**src/rtl/digclk_seg_scan_if.sv**
```systemverilog
// Display bus for the clock display stage: timer-side snapshot inputs and pin-level display outputs.
interface digclk_seg_scan_if;
  logic       upd;
  logic [4:0] hh;
  logic [5:0] mm;
  logic [5:0] ss;
  logic [6:0] seg;
  logic       dp;
  logic [5:0] an;
  logic       err;

  modport master (output upd, hh, mm, ss, input  seg, dp, an, err);
  modport slave  (input  upd, hh, mm, ss, output seg, dp, an, err);
endinterface

```
**src/rtl/digclk_seg_scan.sv**
```systemverilog
// 6-digit HH.MM.SS multiplexed 7-segment driver with anti-ghost blanking.
// Optional macro COLON_BLINK_EN: separator dots follow the snapshot seconds parity.
module digclk_seg_scan #(
  parameter int SCAN_DIV       = 16667,
  parameter int BLANK_CYC      = 4,
  parameter int LZ_BLANK       = 1,
  parameter int SEG_ACTIVE_LOW = 1,
  parameter int AN_ACTIVE_LOW  = 1
) (
  input  logic               clk,
  input  logic               rst,
  digclk_seg_scan_if.slave   bus
);

  localparam int            PW        = $clog2(SCAN_DIV);
  localparam logic [PW-1:0] PRE_MAX   = PW'(SCAN_DIV - 1);
  localparam logic [PW-1:0] BLANK_CMP = PW'(BLANK_CYC);
  localparam logic [2:0]    IDX_MAX   = 3'd5;
  localparam logic [6:0]    SEG_OFF   = (SEG_ACTIVE_LOW != 0) ? 7'h7F : 7'h00;
  localparam logic          DP_OFF    = (SEG_ACTIVE_LOW != 0);
  localparam logic [5:0]    AN_OFF    = (AN_ACTIVE_LOW != 0) ? 6'h3F : 6'h00;
  localparam logic [6:0]    CODE_DASH = 7'h40;
  localparam logic [6:0]    CODE_BLNK = 7'h00;

  logic [4:0]    hh_q, hh_d;
  logic [5:0]    mm_q, mm_d;
  logic [5:0]    ss_q, ss_d;
  logic          err_q, err_d;
  logic [PW-1:0] pre_q, pre_d;
  logic [2:0]    idx_q, idx_d;
  logic [5:0]    an_q, an_d;
  logic [6:0]    seg_q, seg_d;
  logic          dp_q, dp_d;

  logic [5:0] field;
  logic [5:0] digit;
  logic [6:0] code;
  logic       dp_act;
  logic       dp_sep;
  logic       lit;

  function automatic logic [6:0] seg_code(input logic [5:0] d);
    case (d)
      6'd0:    seg_code = 7'h3F;
      6'd1:    seg_code = 7'h06;
      6'd2:    seg_code = 7'h5B;
      6'd3:    seg_code = 7'h4F;
      6'd4:    seg_code = 7'h66;
      6'd5:    seg_code = 7'h6D;
      6'd6:    seg_code = 7'h7D;
      6'd7:    seg_code = 7'h07;
      6'd8:    seg_code = 7'h7F;
      6'd9:    seg_code = 7'h6F;
      default: seg_code = CODE_BLNK;
    endcase
  endfunction

  always_comb begin
    hh_d  = hh_q;
    mm_d  = mm_q;
    ss_d  = ss_q;
    err_d = err_q;
    if (bus.upd) begin
      hh_d  = bus.hh;
      mm_d  = bus.mm;
      ss_d  = bus.ss;
      err_d = (bus.hh > 5'd23) || (bus.mm > 6'd59) || (bus.ss > 6'd59);
    end

    pre_d = pre_q + PW'(1);
    idx_d = idx_q;
    if (pre_q == PRE_MAX) begin
      pre_d = '0;
      idx_d = (idx_q == IDX_MAX) ? 3'd0 : idx_q + 3'd1;
    end
  end

  // Even slots show units, odd slots tens; slot pairs select ss, mm, hh.
  always_comb begin
    if (idx_q[2])      field = {1'b0, hh_q};
    else if (idx_q[1]) field = mm_q;
    else               field = ss_q;
    digit = idx_q[0] ? (field / 6'd10) : (field % 6'd10);

`ifdef COLON_BLINK_EN
    dp_sep = ~ss_q[0];
`else
    dp_sep = 1'b1;
`endif

    lit = (pre_q >= BLANK_CMP);
    if (err_q) begin
      code   = CODE_DASH;
      dp_act = 1'b0;
    end else begin
      code   = seg_code(digit);
      if ((LZ_BLANK != 0) && (idx_q == IDX_MAX) && (hh_q < 5'd10))
        code = CODE_BLNK;
      dp_act = ((idx_q == 3'd2) || (idx_q == 3'd4)) && dp_sep;
    end

    an_d  = AN_OFF;
    seg_d = SEG_OFF;
    dp_d  = DP_OFF;
    if (lit) begin
      an_d  = (AN_ACTIVE_LOW != 0)  ? ~(6'd1 << idx_q) : (6'd1 << idx_q);
      seg_d = (SEG_ACTIVE_LOW != 0) ? ~code : code;
      dp_d  = (SEG_ACTIVE_LOW != 0) ? ~dp_act : dp_act;
    end
  end

  always_ff @(posedge clk or negedge rst) begin
    if (!rst) begin
      hh_q  <= '0;
      mm_q  <= '0;
      ss_q  <= '0;
      err_q <= 1'b0;
      pre_q <= '0;
      idx_q <= '0;
      an_q  <= AN_OFF;
      seg_q <= SEG_OFF;
      dp_q  <= DP_OFF;
    end else begin
      hh_q  <= hh_d;
      mm_q  <= mm_d;
      ss_q  <= ss_d;
      err_q <= err_d;
      pre_q <= pre_d;
      idx_q <= idx_d;
      an_q  <= an_d;
      seg_q <= seg_d;
      dp_q  <= dp_d;
    end
  end

  assign bus.an  = an_q;
  assign bus.seg = seg_q;
  assign bus.dp  = dp_q;
  assign bus.err = err_q;

endmodule

```
**src/flat_wrapper.sv**
```systemverilog
// flat-port wrapper written by rule: the top's interface ports become plain ports
module digclk_seg_scan_flat 
#(
  parameter int SCAN_DIV       = 16667,
  parameter int BLANK_CYC      = 4,
  parameter int LZ_BLANK       = 1,
  parameter int SEG_ACTIVE_LOW = 1,
  parameter int AN_ACTIVE_LOW  = 1
)
  (clk, rst, bus_upd, bus_hh, bus_mm, bus_ss, bus_seg, bus_dp, bus_an, bus_err);
  digclk_seg_scan_if bus_i ();
  input  logic clk;
  input  logic rst;
  input wire logic [$bits(bus_i.upd)-1:0] bus_upd;
  input wire logic [$bits(bus_i.hh)-1:0] bus_hh;
  input wire logic [$bits(bus_i.mm)-1:0] bus_mm;
  input wire logic [$bits(bus_i.ss)-1:0] bus_ss;
  output wire logic [$bits(bus_i.seg)-1:0] bus_seg;
  output wire logic [$bits(bus_i.dp)-1:0] bus_dp;
  output wire logic [$bits(bus_i.an)-1:0] bus_an;
  output wire logic [$bits(bus_i.err)-1:0] bus_err;
  assign bus_i.upd = bus_upd;
  assign bus_i.hh = bus_hh;
  assign bus_i.mm = bus_mm;
  assign bus_i.ss = bus_ss;
  assign bus_seg = bus_i.seg;
  assign bus_dp = bus_i.dp;
  assign bus_an = bus_i.an;
  assign bus_err = bus_i.err;
  digclk_seg_scan #(.SCAN_DIV(SCAN_DIV), .BLANK_CYC(BLANK_CYC), .LZ_BLANK(LZ_BLANK), .SEG_ACTIVE_LOW(SEG_ACTIVE_LOW), .AN_ACTIVE_LOW(AN_ACTIVE_LOW)) u_core (.clk(clk), .rst(rst), .bus(bus_i));
endmodule
```
**config.mk**
```make
export PLATFORM = asap7
export DESIGN_NAME = digclk_seg_scan_flat
export DESIGN_NICKNAME = d
export VERILOG_FILES = /design/src/rtl/digclk_seg_scan_if.sv /design/src/rtl/digclk_seg_scan.sv /design/src/flat_wrapper.sv
export SDC_FILE = /design/constraint.sdc
export NUM_CORES = 1
export LEC_CHECK = 0
export BUFFER_PORTS_ARGS = -buffer_cell BUFx2_ASAP7_75t_R
export CORE_MARGIN = 2.5
export CORE_UTILIZATION = 37
export CORNER = WC
export DETAILED_ROUTE_END_ITERATION = 8
export PLACE_DENSITY = 0.6
export SYNTH_ARGS = -nofsm -noshare
export SYNTH_HDL_FRONTEND = slang
export SYNTH_SLANG_ARGS = --single-unit
export TNS_END_PERCENT = 20
```
**constraint.sdc**
```tcl
# times in ps, capacitances in fF
create_clock -name clk -period 690 [get_ports clk]
set_clock_uncertainty 15 [all_clocks]
set_input_delay 34.5 -clock clk [delete_from_list [all_inputs] [get_ports clk]]
set_output_delay 34.5 -clock clk [all_outputs]
set_load 0.5 [all_outputs]
```
# == After elaboration in Yosys (flattened, before gate mapping) ==
# Memories as Yosys holds them, arrays and structs flattened.
# Index checks and enable logic that the tools add are counted.
# word_totals
mem_bits_ro,112
memories,1
mem_bits_rw,0
in_bits,20
ff_bits,50
latchBits,0
# classes
bitwise_logic,3
shift,1
mul,0
eq_ne,4
n_mux,12
magnitude_cmp,5
div,2
n_addsub,2
reduce_logical,5
# mem_list
memory,words,word_bits,read_ports,rd_ports_with_merged_regs,write_ports,line_no,text
(name not given),16,7,1,0,0,digclk_seg_scan.sv:43,case (d)
# op_table
operator,count
$mux W7,4
$mux W6,4
$add A15 B1 Y15 const B,1
$eq A15 B15 Y1 const B,1
$ge A15 B3 Y1 const B,1
$mux W15,1
$gt A6 B6 Y1 const B,2
$not A7 Y7,1
$div A6 B4 Y6 const B,1
$eq A3 B3 Y1 const B,2
$mod A6 B4 Y6 const B,1
$not A6 Y6,1
$shl A1 B3 Y6 const A,1
$gt A5 B5 Y1 const B,1
$lt A5 B4 Y1 const B,1
$add A3 B1 Y3 const B,1
$eq A3 B2 Y1 const B,1
$logic_or A1 B1 Y1,3
$mux W3,1
$logic_not A2 Y1,1
$mux W1,2
$logic_and A1 B1 Y1,1
$not A1 Y1,1

# == Logic depth before layout (Yosys ltp) ==
# Gate-level depths: netlist of the first run.
# logic_depth
depth_word,10
ltp_mapped,10
depth_no_buf,8

# == Least setup slack after synthesis of the first run ==
# OpenSTA, ideal clock, no wires.
# synth_path
kind,register -> register
from,register u_core.pre_q[0]
to,register u_core.pre_q[14]
setup_ps,34.2
required_ps,640.8
path_stages_with_launch,9
slack_ps,83.7
t_arrival_ps,557.2
path_buffers,0
cell_sequence,DFFASRHQNx1 OR4x1 OR5x1 OR2x2 OR3x1 OR2x2 OR3x1 XOR2x2 AND2x2
# synth_via
elab_chain_len,2
word_cells_on_any_way,3
# synth_rtl
item,line_no,text
start: declaration,digclk_seg_scan.sv:29,"logic [PW-1:0] pre_q, pre_d;"
start signal: assignment,digclk_seg_scan.sv:128,pre_q <= pre_d;
$add A15 B1 Y15 or $eq A15 B15 Y1 (tied branches),"digclk_seg_scan.sv:70, digclk_seg_scan.sv:72",
$mux W15 (*),digclk_seg_scan.sv:72,if (pre_q == PRE_MAX) begin
net u_core.pre_d[14],digclk_seg_scan.sv:29,
# Mark *: on every way through the listed nets, which the timed path passes. The rest lies on a longest branch.
# A chain may end at the register's enable or synchronous reset.

# == Worst setup path in the final report of the first run ==
# layout_path
from,register u_core.idx_q[1]
to,register u_core.seg_q[3] (netlist: u_core.bus.seg[3])
# layout_via
elab_chain_len,10
word_cells_on_any_way,14
# layout_rtl
item,line_no,text
start: declaration,digclk_seg_scan.sv:30,"logic [2:0] idx_q, idx_d;"
start signal: assignment,digclk_seg_scan.sv:129,idx_q <= idx_d;
$mux W6,digclk_seg_scan.sv:81,else if (idx_q[1]) field = mm_q;
$mux W6,digclk_seg_scan.sv:80,"if (idx_q[2]) field = {1'b0, hh_q};"
$mod A6 B4 Y6 or $div A6 B4 Y6 (tied branches),digclk_seg_scan.sv:83,digit = idx_q[0] ? (field / 6'd10) : (field % 6'd10);
$mux W6,digclk_seg_scan.sv:83,
$mem_v2 Z16 W7 or $logic_not A2 Y1 (tied branches),-,
$mux W7,digclk_seg_scan.sv:43,
$mux W7 (*),digclk_seg_scan.sv:97,if ((LZ_BLANK != 0) && (idx_q == IDX_MAX) && (hh_q < 5'd10))
$mux W7 (*),digclk_seg_scan.sv:92,if (err_q) begin
$not A7 Y7 (*),digclk_seg_scan.sv:107,seg_d = (SEG_ACTIVE_LOW != 0) ? ~code : code;
$mux W7 (*),digclk_seg_scan.sv:105,if (lit) begin
net u_core.seg_d[3],digclk_seg_scan.sv:32,"logic [6:0] seg_q, seg_d;"
end signal: assignment,digclk_seg_scan.sv:131,seg_q <= seg_d;
end: declaration,digclk_seg_scan.sv:32,
# Marked as above.

==> results_dict.tcl, run 1 <==
set metrics [dict create \
    min-delay-path-class "input pin to asynchronous set/reset pin" \
    max_freq_mhz 1580 \
    required_ps 734 \
    top_usage_layer "M2" \
    critPathLaunchType "flip-flop" \
    fin_crit_ps 634 \
    setup_ws_ps 56.2 \
    hpwl_um 651 \
    fin_util_pct 47.5 \
    fin_crit_sh_pct 91.9 \
    reg2reg_from "u_core.idx_q[1]" \
    status "complete, no violations" \
    clk_pin_slew_ps 41 \
    start_util_pct 38.9 \
    drc 0 \
    ant_nets 0 \
    cp-end-kind "flip-flop" \
    antenna-diode-count 0 \
    cts_resized 0 \
    grt_pass1_vias 2776 \
    r2r-end "u_core.bus.seg[3]" \
    vias 3013 \
    route.detailed.wl_per_inst_um 1.75 \
    place_inst 440 \
    yosysUniqueCellTypes 34 \
    grtUsageTotal_pct 4.23 \
    gp_congestion 0.574 \
    io_buffer_count 34 \
    die_h_um 15.7 \
    nNetsFinal 424 \
    max-slew-margin-rel_pct 45.2 \
    clock_latency_ps 84 \
    drive_above_1_share_pct 37.6 \
    cp_max_fo 9 \
    final_cells 480 \
    ys_seq_area_share_pct 44.6 \
    firstDrtPassIters 3 \
    avgViaCountPerCell 6.28 \
    whs_ps 3.92 \
    cap_viol_max_count 0 \
    htree_levels 2 \
    globalRoutem4Util_pct 1.85 \
    cts_hold_buf 33 \
    area_growth_pct 22.1 \
    grt_max_degree 27 \
    synth.cell_area_um2 42.5 \
    cts-root-buf "BUFx4" \
    syn_area_per_cell_um2 0.147 \
    cp.arrival_ps 678 \
    ys_ff_latch 50 \
    grt.overflow.total 0 \
    grt_pass1_wl_mm 1.38 \
    dp_slack_ps 60.7 \
    finalSetupViolCount 0 \
    leakage_nw 497 \
    fin_setup_tns_ps 0 \
    cts_sinks 50 \
    grtUsagem2_pct 9.95 \
    drtIter0Drc 107 \
    cts_buffers 5 \
    io_pins 35 \
    coreArea_um2 109 \
    wl_um 839 \
    synthCells 288 \
    synth_warnings 1 \
    finalHoldViolCount 0 \
    rows 38 \
    worst_pin_slew_ps 175 \
    worstRegToRegCells 8 \
    r2r_setup_slack_ps 56 \
    m3_usage_pct 7.78 \
    powerDensity_nw_per_um2 2460 \
    cts_setup_buffers 0 \
    critPathKind "flip-flop to flip-flop" \
    rsz0062_at_grt "false" \
    drv_slew 0 \
    die_w_um 15.7 \
    cts_tree "built" \
    cts_buffer_depth 2 \
    dieArea_um2 247 \
    vdd_drop_max_v 0.000927 \
]
-- cell type report --
| type | instances | area [um^2] |
|---|---|---|
| inverter | 29 | 1.28 |
| fill | 582 | 57.3 |
| sequential | 50 | 19.0 |
| tie | 50 | 2.19 |
| multi-input combinational | 195 | 21.1 |
| clock buffer | 6 | 0.685 |
| clock inverter | 1 | 0.0729 |
| timing repair buffer | 73 | 5.34 |
| tap | 76 | 2.22 |
-- critical path: stages (launching register included) --
cell	delay (ps)
DFFASRHQNx1	130
INVx2	56
AO211x2	72
NAND2x1	40
OR4x1	63
OA211x2	54
AO221x1	79
XNOR2x2	60
AO211x2	39
-- state kept, by name, summed over array words and instances, names as in the netlist --
register / count
u_core.bus.err: 1
u_core.ss_q: 6
u_core.bus.an: 6
u_core.mm_q: 6
u_core.hh_q: 5
u_core.pre_q: 15
u_core.idx_q: 3
u_core.bus.seg: 7
u_core.bus.dp: 1
-- Yosys cell counts --
library cell	count	area, um^2
BUFx2	8	0.583
AOI22x1	3	0.437
AO31x2	1	0.233
XNOR2x2	3	0.481
OR4x1	7	0.714
BUFx4f	1	0.117
AO21x1	24	2.10
AND2x2	24	2.10
AND5x1	3	0.350
INVx1	28	1.22
AO22x1	1	0.131
BUFx3	4	0.350
AO221x1	8	1.17
OA21x2	9	0.919
NOR3x1	2	0.321
DFFASRHQNx1	50	19.0
TIEHIx1	1	0.0437
AOI211x1	4	0.700
OA211x2	10	1.17
MAJx2	2	0.262
OR2x2	9	0.787
AND4x1	6	0.612
NAND3x1	1	0.160
AO32x1	3	0.350
OR5x1	1	0.117
AND3x1	7	0.612
NAND2x1	19	1.66
AO211x2	5	1.17
XOR2x2	8	1.28
OAI21x1	7	0.816
INVx2	1	0.0583
NOR2x1	15	1.31
OR3x1	12	1.05
AOI21x1	1	0.117
-- through the flow --
stage / instance area [um^2] / total power [W]
global placement: 48.7 / 0.0000917
global route: 51.9 / 0.000133
CTS: 51.9 / 0.000129
detailed placement: 48.7 / 0.0000919
finish: 51.9 / 0.000128
floorplan: 44.6 / 0.0000845
-- power breakdown --
group	internal, W	leakage, nW	switching [W]
sequential	0.0000543	118	0.00000262
combinational	0.0000179	366	0.0000173
clock	0.0000146	12.6	0.0000203
total	0.0000868	497	0.0000402
-- worst max path at each step --
stage                    startpoint                 to
finish              u_core.idx_q[1]  u_core.bus.seg[3]
global route        u_core.idx_q[1]  u_core.bus.seg[3]
CTS                 u_core.pre_q[2]   u_core.pre_q[14]
detailed placement  u_core.idx_q[1]  u_core.bus.seg[3]
global placement    u_core.pre_q[1]   u_core.pre_q[14]
floorplan           u_core.pre_q[0]   u_core.pre_q[14]
-- layer usage --
metal | vias up | routed length, um
M1 | 1185 | -
M5 | 0 | 23
M3 | 145 | 387
M4 | 16 | 81
M2 | 1667 | 347
M7 | - | 0
M6 | 0 | 0
-- placed cells by master (no fill, tap or decap), types with 8 or more instances in the layout --
cell,instances
OR3x1,12
XOR2x2,8
AO21x1,24
INVx1,28
OA211x2,10
DFFASRHQNx1,50
NOR2x1,15
AND2x2,24
OA21x2,9
AO221x1,8
BUFx2,72
OR2x2,9
TIEHIx1,50
NAND2x1,19
-- kinds of logic after synthesis --
group	Yosys count	synth area share, %
compound gates	76	21.9
xor+xnor	11	4.16
fa+ha+maj	2	0.618
buf+inv	42	5.49
flops	50	44.6
other cells	1	0.103
simple gates	106	23.1
No activity file was read; power rests on OpenSTA's default activity.
==> inputs of run 2 (changes only) <==
Settings changed: ABC_AREA set to 1.
==> results_dict.tcl, run 2 <==
set metrics [dict create \
    fin_crit_ps 671 \
    leakage_nw 558 \
    layout_common_cells "BUFx2 (90), INVx1 (57), DFFASRHQNx1 (50), TIEHIx1 (50), NOR2x1 (31)" \
    ys_seq_area_share_pct 44.1 \
    startpoint "u_core.idx_q[1]" \
    cts-root-buf "BUFx4" \
    drtIter0Drc 85 \
    max_freq_mhz 1490 \
    reg2reg_from "u_core.idx_q[1]" \
    yosysUniqueCellTypes 36 \
    drv_slew 0 \
    status "complete, no violations" \
    nNetsFinal 484 \
    grtUsageTotal_pct 3.89 \
    vdd_drop_max_v 0.00142 \
    drc 0 \
    start_util_pct 38.2 \
    fin_util_pct 49.1 \
    firstDrtPassIters 3 \
    required_ps 733 \
    whs_ps 4.96 \
    rsz0062_at_grt "true" \
    synthCells 316 \
    final_common_cell "BUFx2" \
    synth.most_common_cell "INVx1" \
    final_area_um2 55.3 \
    fillers 624 \
    syn_area_per_cell_um2 0.136 \
    yosysTopAreaCell "DFFASRHQNx1" \
    area_growth_pct 28.6 \
    worst_pin_slew_ps 207 \
    largest_register_ffs 15 \
    die_h_um 15.8 \
    place_inst 481 \
    die_w_um 15.8 \
    route.detailed.wl_per_inst_um 1.45 \
    fin_crit_sh_pct 97.2 \
    cts_buffers 5 \
    cp_max_fo 7 \
    cp.arrival_ps 714 \
    htree_levels 2 \
    synth_area_leaders "DFFASRHQNx1 (44%), NOR2x1 (6.3%), INVx1 (5.9%)" \
    wl_um 787 \
    synth.cell_area_um2 43.0 \
    io_pins 35 \
    clock_latency_ps 85 \
    cts_buffer_depth 2 \
    ys_ff_latch 50 \
    antenna-diode-count 0 \
    clk_pin_slew_ps 43 \
    synth_common_cells "INVx1 (58), DFFASRHQNx1 (50), NOR2x1 (31), AO21x1 (27), AOI21x1 (21)" \
    cp-end-kind "flip-flop" \
    cts_sinks 50 \
    cts_tree "built" \
    top_register "u_core.pre_q" \
    ant_nets 0 \
    cap_viol_max_count 0 \
    avgViaCountPerCell 5.46 \
    grt.overflow.total 0 \
    post_dp_cell_area_um2 50.1 \
    powerDensity_nw_per_um2 2720 \
    synth_warnings 1 \
    hpwl_um 616 \
    critPathKind "flip-flop to flip-flop" \
    dieArea_um2 249 \
    yosys_most_used_dff "DFFASRHQNx1" \
    io_buffer_count 34 \
    final_cells 543 \
    critPathLaunchType "flip-flop" \
    coreArea_um2 113 \
    synth_top_area_share_pct 44.1 \
    finalSetupViolCount 0 \
    grt_max_degree 37 \
    grt_pass1_vias 2735 \
    drive_above_1_share_pct 34.4 \
    gp_congestion 0.545 \
    vias 2963 \
    grt_pass1_wl_mm 1.29 \
    finalHoldViolCount 0 \
    synthArstFlopShare_pct 100 \
    rows 39 \
    max-slew-margin-rel_pct 35.3 \
    min-delay-path-class "input pin to asynchronous set/reset pin" \
]
==> run 2: cell count changes after synthesis, moves of 9 or more <==
cell / delta
AOI21x1: +20
OAI21x1: +9
OA211x2: -9
AND2x2: -15
INVx1: +30
NOR2x1: +16
==> run 2: per-stage QoR <==
step | total power [W] | setup TNS (ps) | worst slack, ps
after CTS | 0.000149 | 0 | 3.99
after global placement | 0.000105 | 0 | 2.56
after global routing | 0.000157 | -24.7 | -9.41
after detailed placement | 0.000105 | -5.65 | -4.42
final | 0.000150 | 0 | 19.3
after floorplan | 0.0000947 | 0 | 1.16
==> run 2: power breakdown <==
group          switching (W)  internal, W  total (W)
Clock              0.0000214    0.0000187  0.0000401
Sequential        0.00000259    0.0000557  0.0000584
Combinational      0.0000275    0.0000238  0.0000518
Total              0.0000515    0.0000982   0.000150
==> run 2: repair_timing <==
| item | CTS | global route |
|---|---|---|
| resized for setup | 0 | 7 |
| hold buffers | 33 | 0 |
| setup buffers | 4 | 17 |
| setup endpoints to repair | 3 | 5 |
| pin swaps | 4 | 18 |
| endpoints found under the hold margin | 32 | 0 |
==> run 2: kinds of logic (layout without fill, tap and decap cells) <==
group,Yosys count,count (layout),synth area share (%)
simple gates,97,97,21.9
compound gates,81,81,20.3
buf+inv,75,175,9.19
flops,50,50,44.1
xor+xnor,12,12,4.51
other cells,1,50,0.102
==> run 2: per-layer routing <==
metal	track usage [%]	vias up	wire, um
M1	-	1244	-
M2	9.21	1608	335
M3	7.06	102	359
M4	1.94	9	78
M5	0.868	0	13
M6	0	0	0
M7	0	-	0
==> run 2: critical path, stage by stage, from the launching register on <==
cell and delay, ps:
DFFASRHQNx1 111, BUFx6f 46, NAND2x2 19, NAND3x2 32
INVx3 23, NAND2x1 21, NOR2x1 27, INVx2 24
OAI21x1 32, BUFx3 38, XOR2x2 54, AOI21x1 17
OAI21x1 30, NAND2x1 21, AOI21x1 40, NAND2x1 29
AOI21x1 27, OR2x2 34
==> run 2: path summary, 6_finish.rpt <==
check                                     to  slack, ps  depth (start not counted)
max in group asynchronous  u_core.bus.seg[5]        589                          3
min                         u_core.pre_q[10]          5                          3
max reg2reg                u_core.bus.seg[1]         19                         17
min in group clk              u_core.hh_q[0]          9                          4
max                        u_core.bus.seg[1]         19                         17
min reg2reg                  u_core.pre_q[4]         79                          1
==> run 2: final cells by class <==
type                       count  area (um^2)  area share, %
tie                           50         2.19           3.95
inverter                      66         3.06           5.54
clock inverter                 1        0.102          0.185
multi-input combinational    190         20.1           36.4
timing repair buffer         101         7.76           14.0
tap                           78         2.27           4.11
sequential                    50         19.0           34.3
clock buffer                   7        0.860           1.56
==> inputs of run 3 (changes only) <==
Settings changed: RECOVER_POWER set to 100.
==> results_dict.tcl, run 3 (same netlist as run 2, synthesis figures left out) <==
set metrics [dict create \
    cts_tree "built" \
    critPathKind "flip-flop to flip-flop" \
    cts_buffers 5 \
    start_util_pct 38.2 \
    grt.overflow.total 0 \
    layout_common_cells "BUFx2 (91), INVx1 (57), DFFASRHQNx1 (50), TIEHIx1 (50), NOR2x1 (31)" \
    worst_pin_slew_ps 237 \
    startpoint "u_core.idx_q[1]" \
    htree_levels 2 \
    vias 2975 \
    leakage_nw 557 \
    gp_congestion 0.545 \
    cts_buffer_depth 2 \
    dp_slack_ps -4.42 \
    antenna-diode-count 0 \
    clock_latency_ps 85 \
    die_h_um 15.8 \
    avgViaCountPerCell 5.48 \
    grtUsageTotal_pct 3.89 \
    cts_sinks 50 \
    drive_above_1_share_pct 34.4 \
    min-delay-path-class "input pin to asynchronous set/reset pin" \
    powerDensity_nw_per_um2 2720 \
    max-slew-margin-rel_pct 26.0 \
    finalHoldViolCount 0 \
    r2r-end "u_core.bus.seg[1]" \
    firstDrtPassIters 4 \
    status "complete, no violations" \
    largest_register_ffs 15 \
    cap_viol_max_count 0 \
    critPathLaunchType "flip-flop" \
    io_buffer_count 34 \
    cp.arrival_ps 714 \
    path_buf_inv 4 \
    wl_um 787 \
    dieArea_um2 249 \
    rsz0062_at_grt "true" \
    drtIter0Drc 56 \
    area_growth_pct 28.6 \
    final_common_cell "BUFx2" \
    route.detailed.wl_per_inst_um 1.45 \
    cp_max_fo 7 \
    nNetsFinal 484 \
    vdd_drop_max_v 0.00142 \
    rows 39 \
    coreArea_um2 113 \
    slowest_delay_ps 111 \
    path_cells "BUFx6f, NAND2x2, NAND3x2, INVx3, NAND2x1, NOR2x1, INVx2, OAI21x1, BUFx3, XOR2x2, AOI21x1, OAI21x1, NAND2x1, AOI21x1, NAND2x1, AOI21x1, OR2x2" \
    fin_crit_sh_pct 97.1 \
    critical_path.top_delay_family "simple AND/OR/NAND/NOR gates" \
    cp-end-kind "flip-flop" \
    grt_pass1_wl_mm 1.29 \
    fin_setup_tns_ps 0 \
    grt_pass1_vias 2735 \
    io_pins 35 \
    reg2reg_from "u_core.idx_q[1]" \
    fin_crit_ps 670 \
    r2r_setup_slack_ps 20 \
    drv_slew 0 \
    worstRegToRegCells 17 \
    drc 0 \
    crit_slowest_cell "DFFASRHQNx1" \
    ant_nets 0 \
    setup_ws_ps 19.8 \
    finalSetupViolCount 0 \
    top_register "u_core.pre_q" \
    die_w_um 15.8 \
    max_freq_mhz 1490 \
    required_ps 734 \
    cts-root-buf "BUFx4" \
    clk_pin_slew_ps 43 \
    hpwl_um 616 \
    grt_max_degree 37 \
]
==> run 3: worst max path at each step <==
stage | endpoint | slack, ps | cells after the start
6_report | u_core.bus.seg[1] | 20 | 17
4_1_cts | u_core.bus.seg[6] | 4 | 18
5_1_grt | u_core.bus.seg[6] | -9 | 18
3_5_place_dp | u_core.bus.seg[6] | -4 | 17
2_1_floorplan | u_core.bus.seg[1] | 1 | 14
3_3_place_gp | u_core.bus.seg[6] | 3 | 18
==> run 3: area by class of cell <==
type                       count  area [um^2]
clock inverter                 1        0.102
clock buffer                   7        0.860
tap                           78         2.27
tie                           50         2.19
multi-input combinational    190         20.1
fill                         624         57.3
timing repair buffer         101         7.74
inverter                      66         3.06
sequential                    50         19.0
==> run 3: report_power, final <==
part / switching (W) / internal, W / total [W]
clock: 0.0000217 / 0.0000187 / 0.0000404
combinational: 0.0000275 / 0.0000238 / 0.0000517
sequential: 0.00000259 / 0.0000557 / 0.0000584
==> run 3: stage by stage <==
step	instances	instance area, um^2	utilization [%]	power (W)	hold WS [ps]
after CTS	526	53.8	47.8	0.000149	5.86
after global routing	543	55.3	49.1	0.000157	2.04
final	543	55.3	49.1	0.000151	7.67
after detailed placement	481	50.1	44.5	0.000105	54.8
after global placement	481	50.1	44.5	0.000105	54.2
after floorplan	365	45.2	-	0.0000947	-23.3
==> run 3: metal layers <==
layer	global-route usage, %	wire (um)	part of all wire, %
M2	9.21	333	42
M3	7.06	360	46
M4	1.94	79	10
M5	0.868	14	1.8
M6	0	0	0
M7	0	0	0
==> run 3: what timing repair did <==
| action | in CTS | in global routing |
|---|---|---|
| hold buffers | 33 | 0 |
| endpoints found under the setup margin | 3 | 5 |
| endpoints found under the hold margin | 32 | 0 |
| pin swaps | 4 | 18 |
| gates resized for setup | 0 | 7 |
| setup buffers | 4 | 17 |
==> run 3: tightest hold or removal path: stages <==
cell and delay, ps:
BUFx2 19, BUFx2 27, BUFx2 63
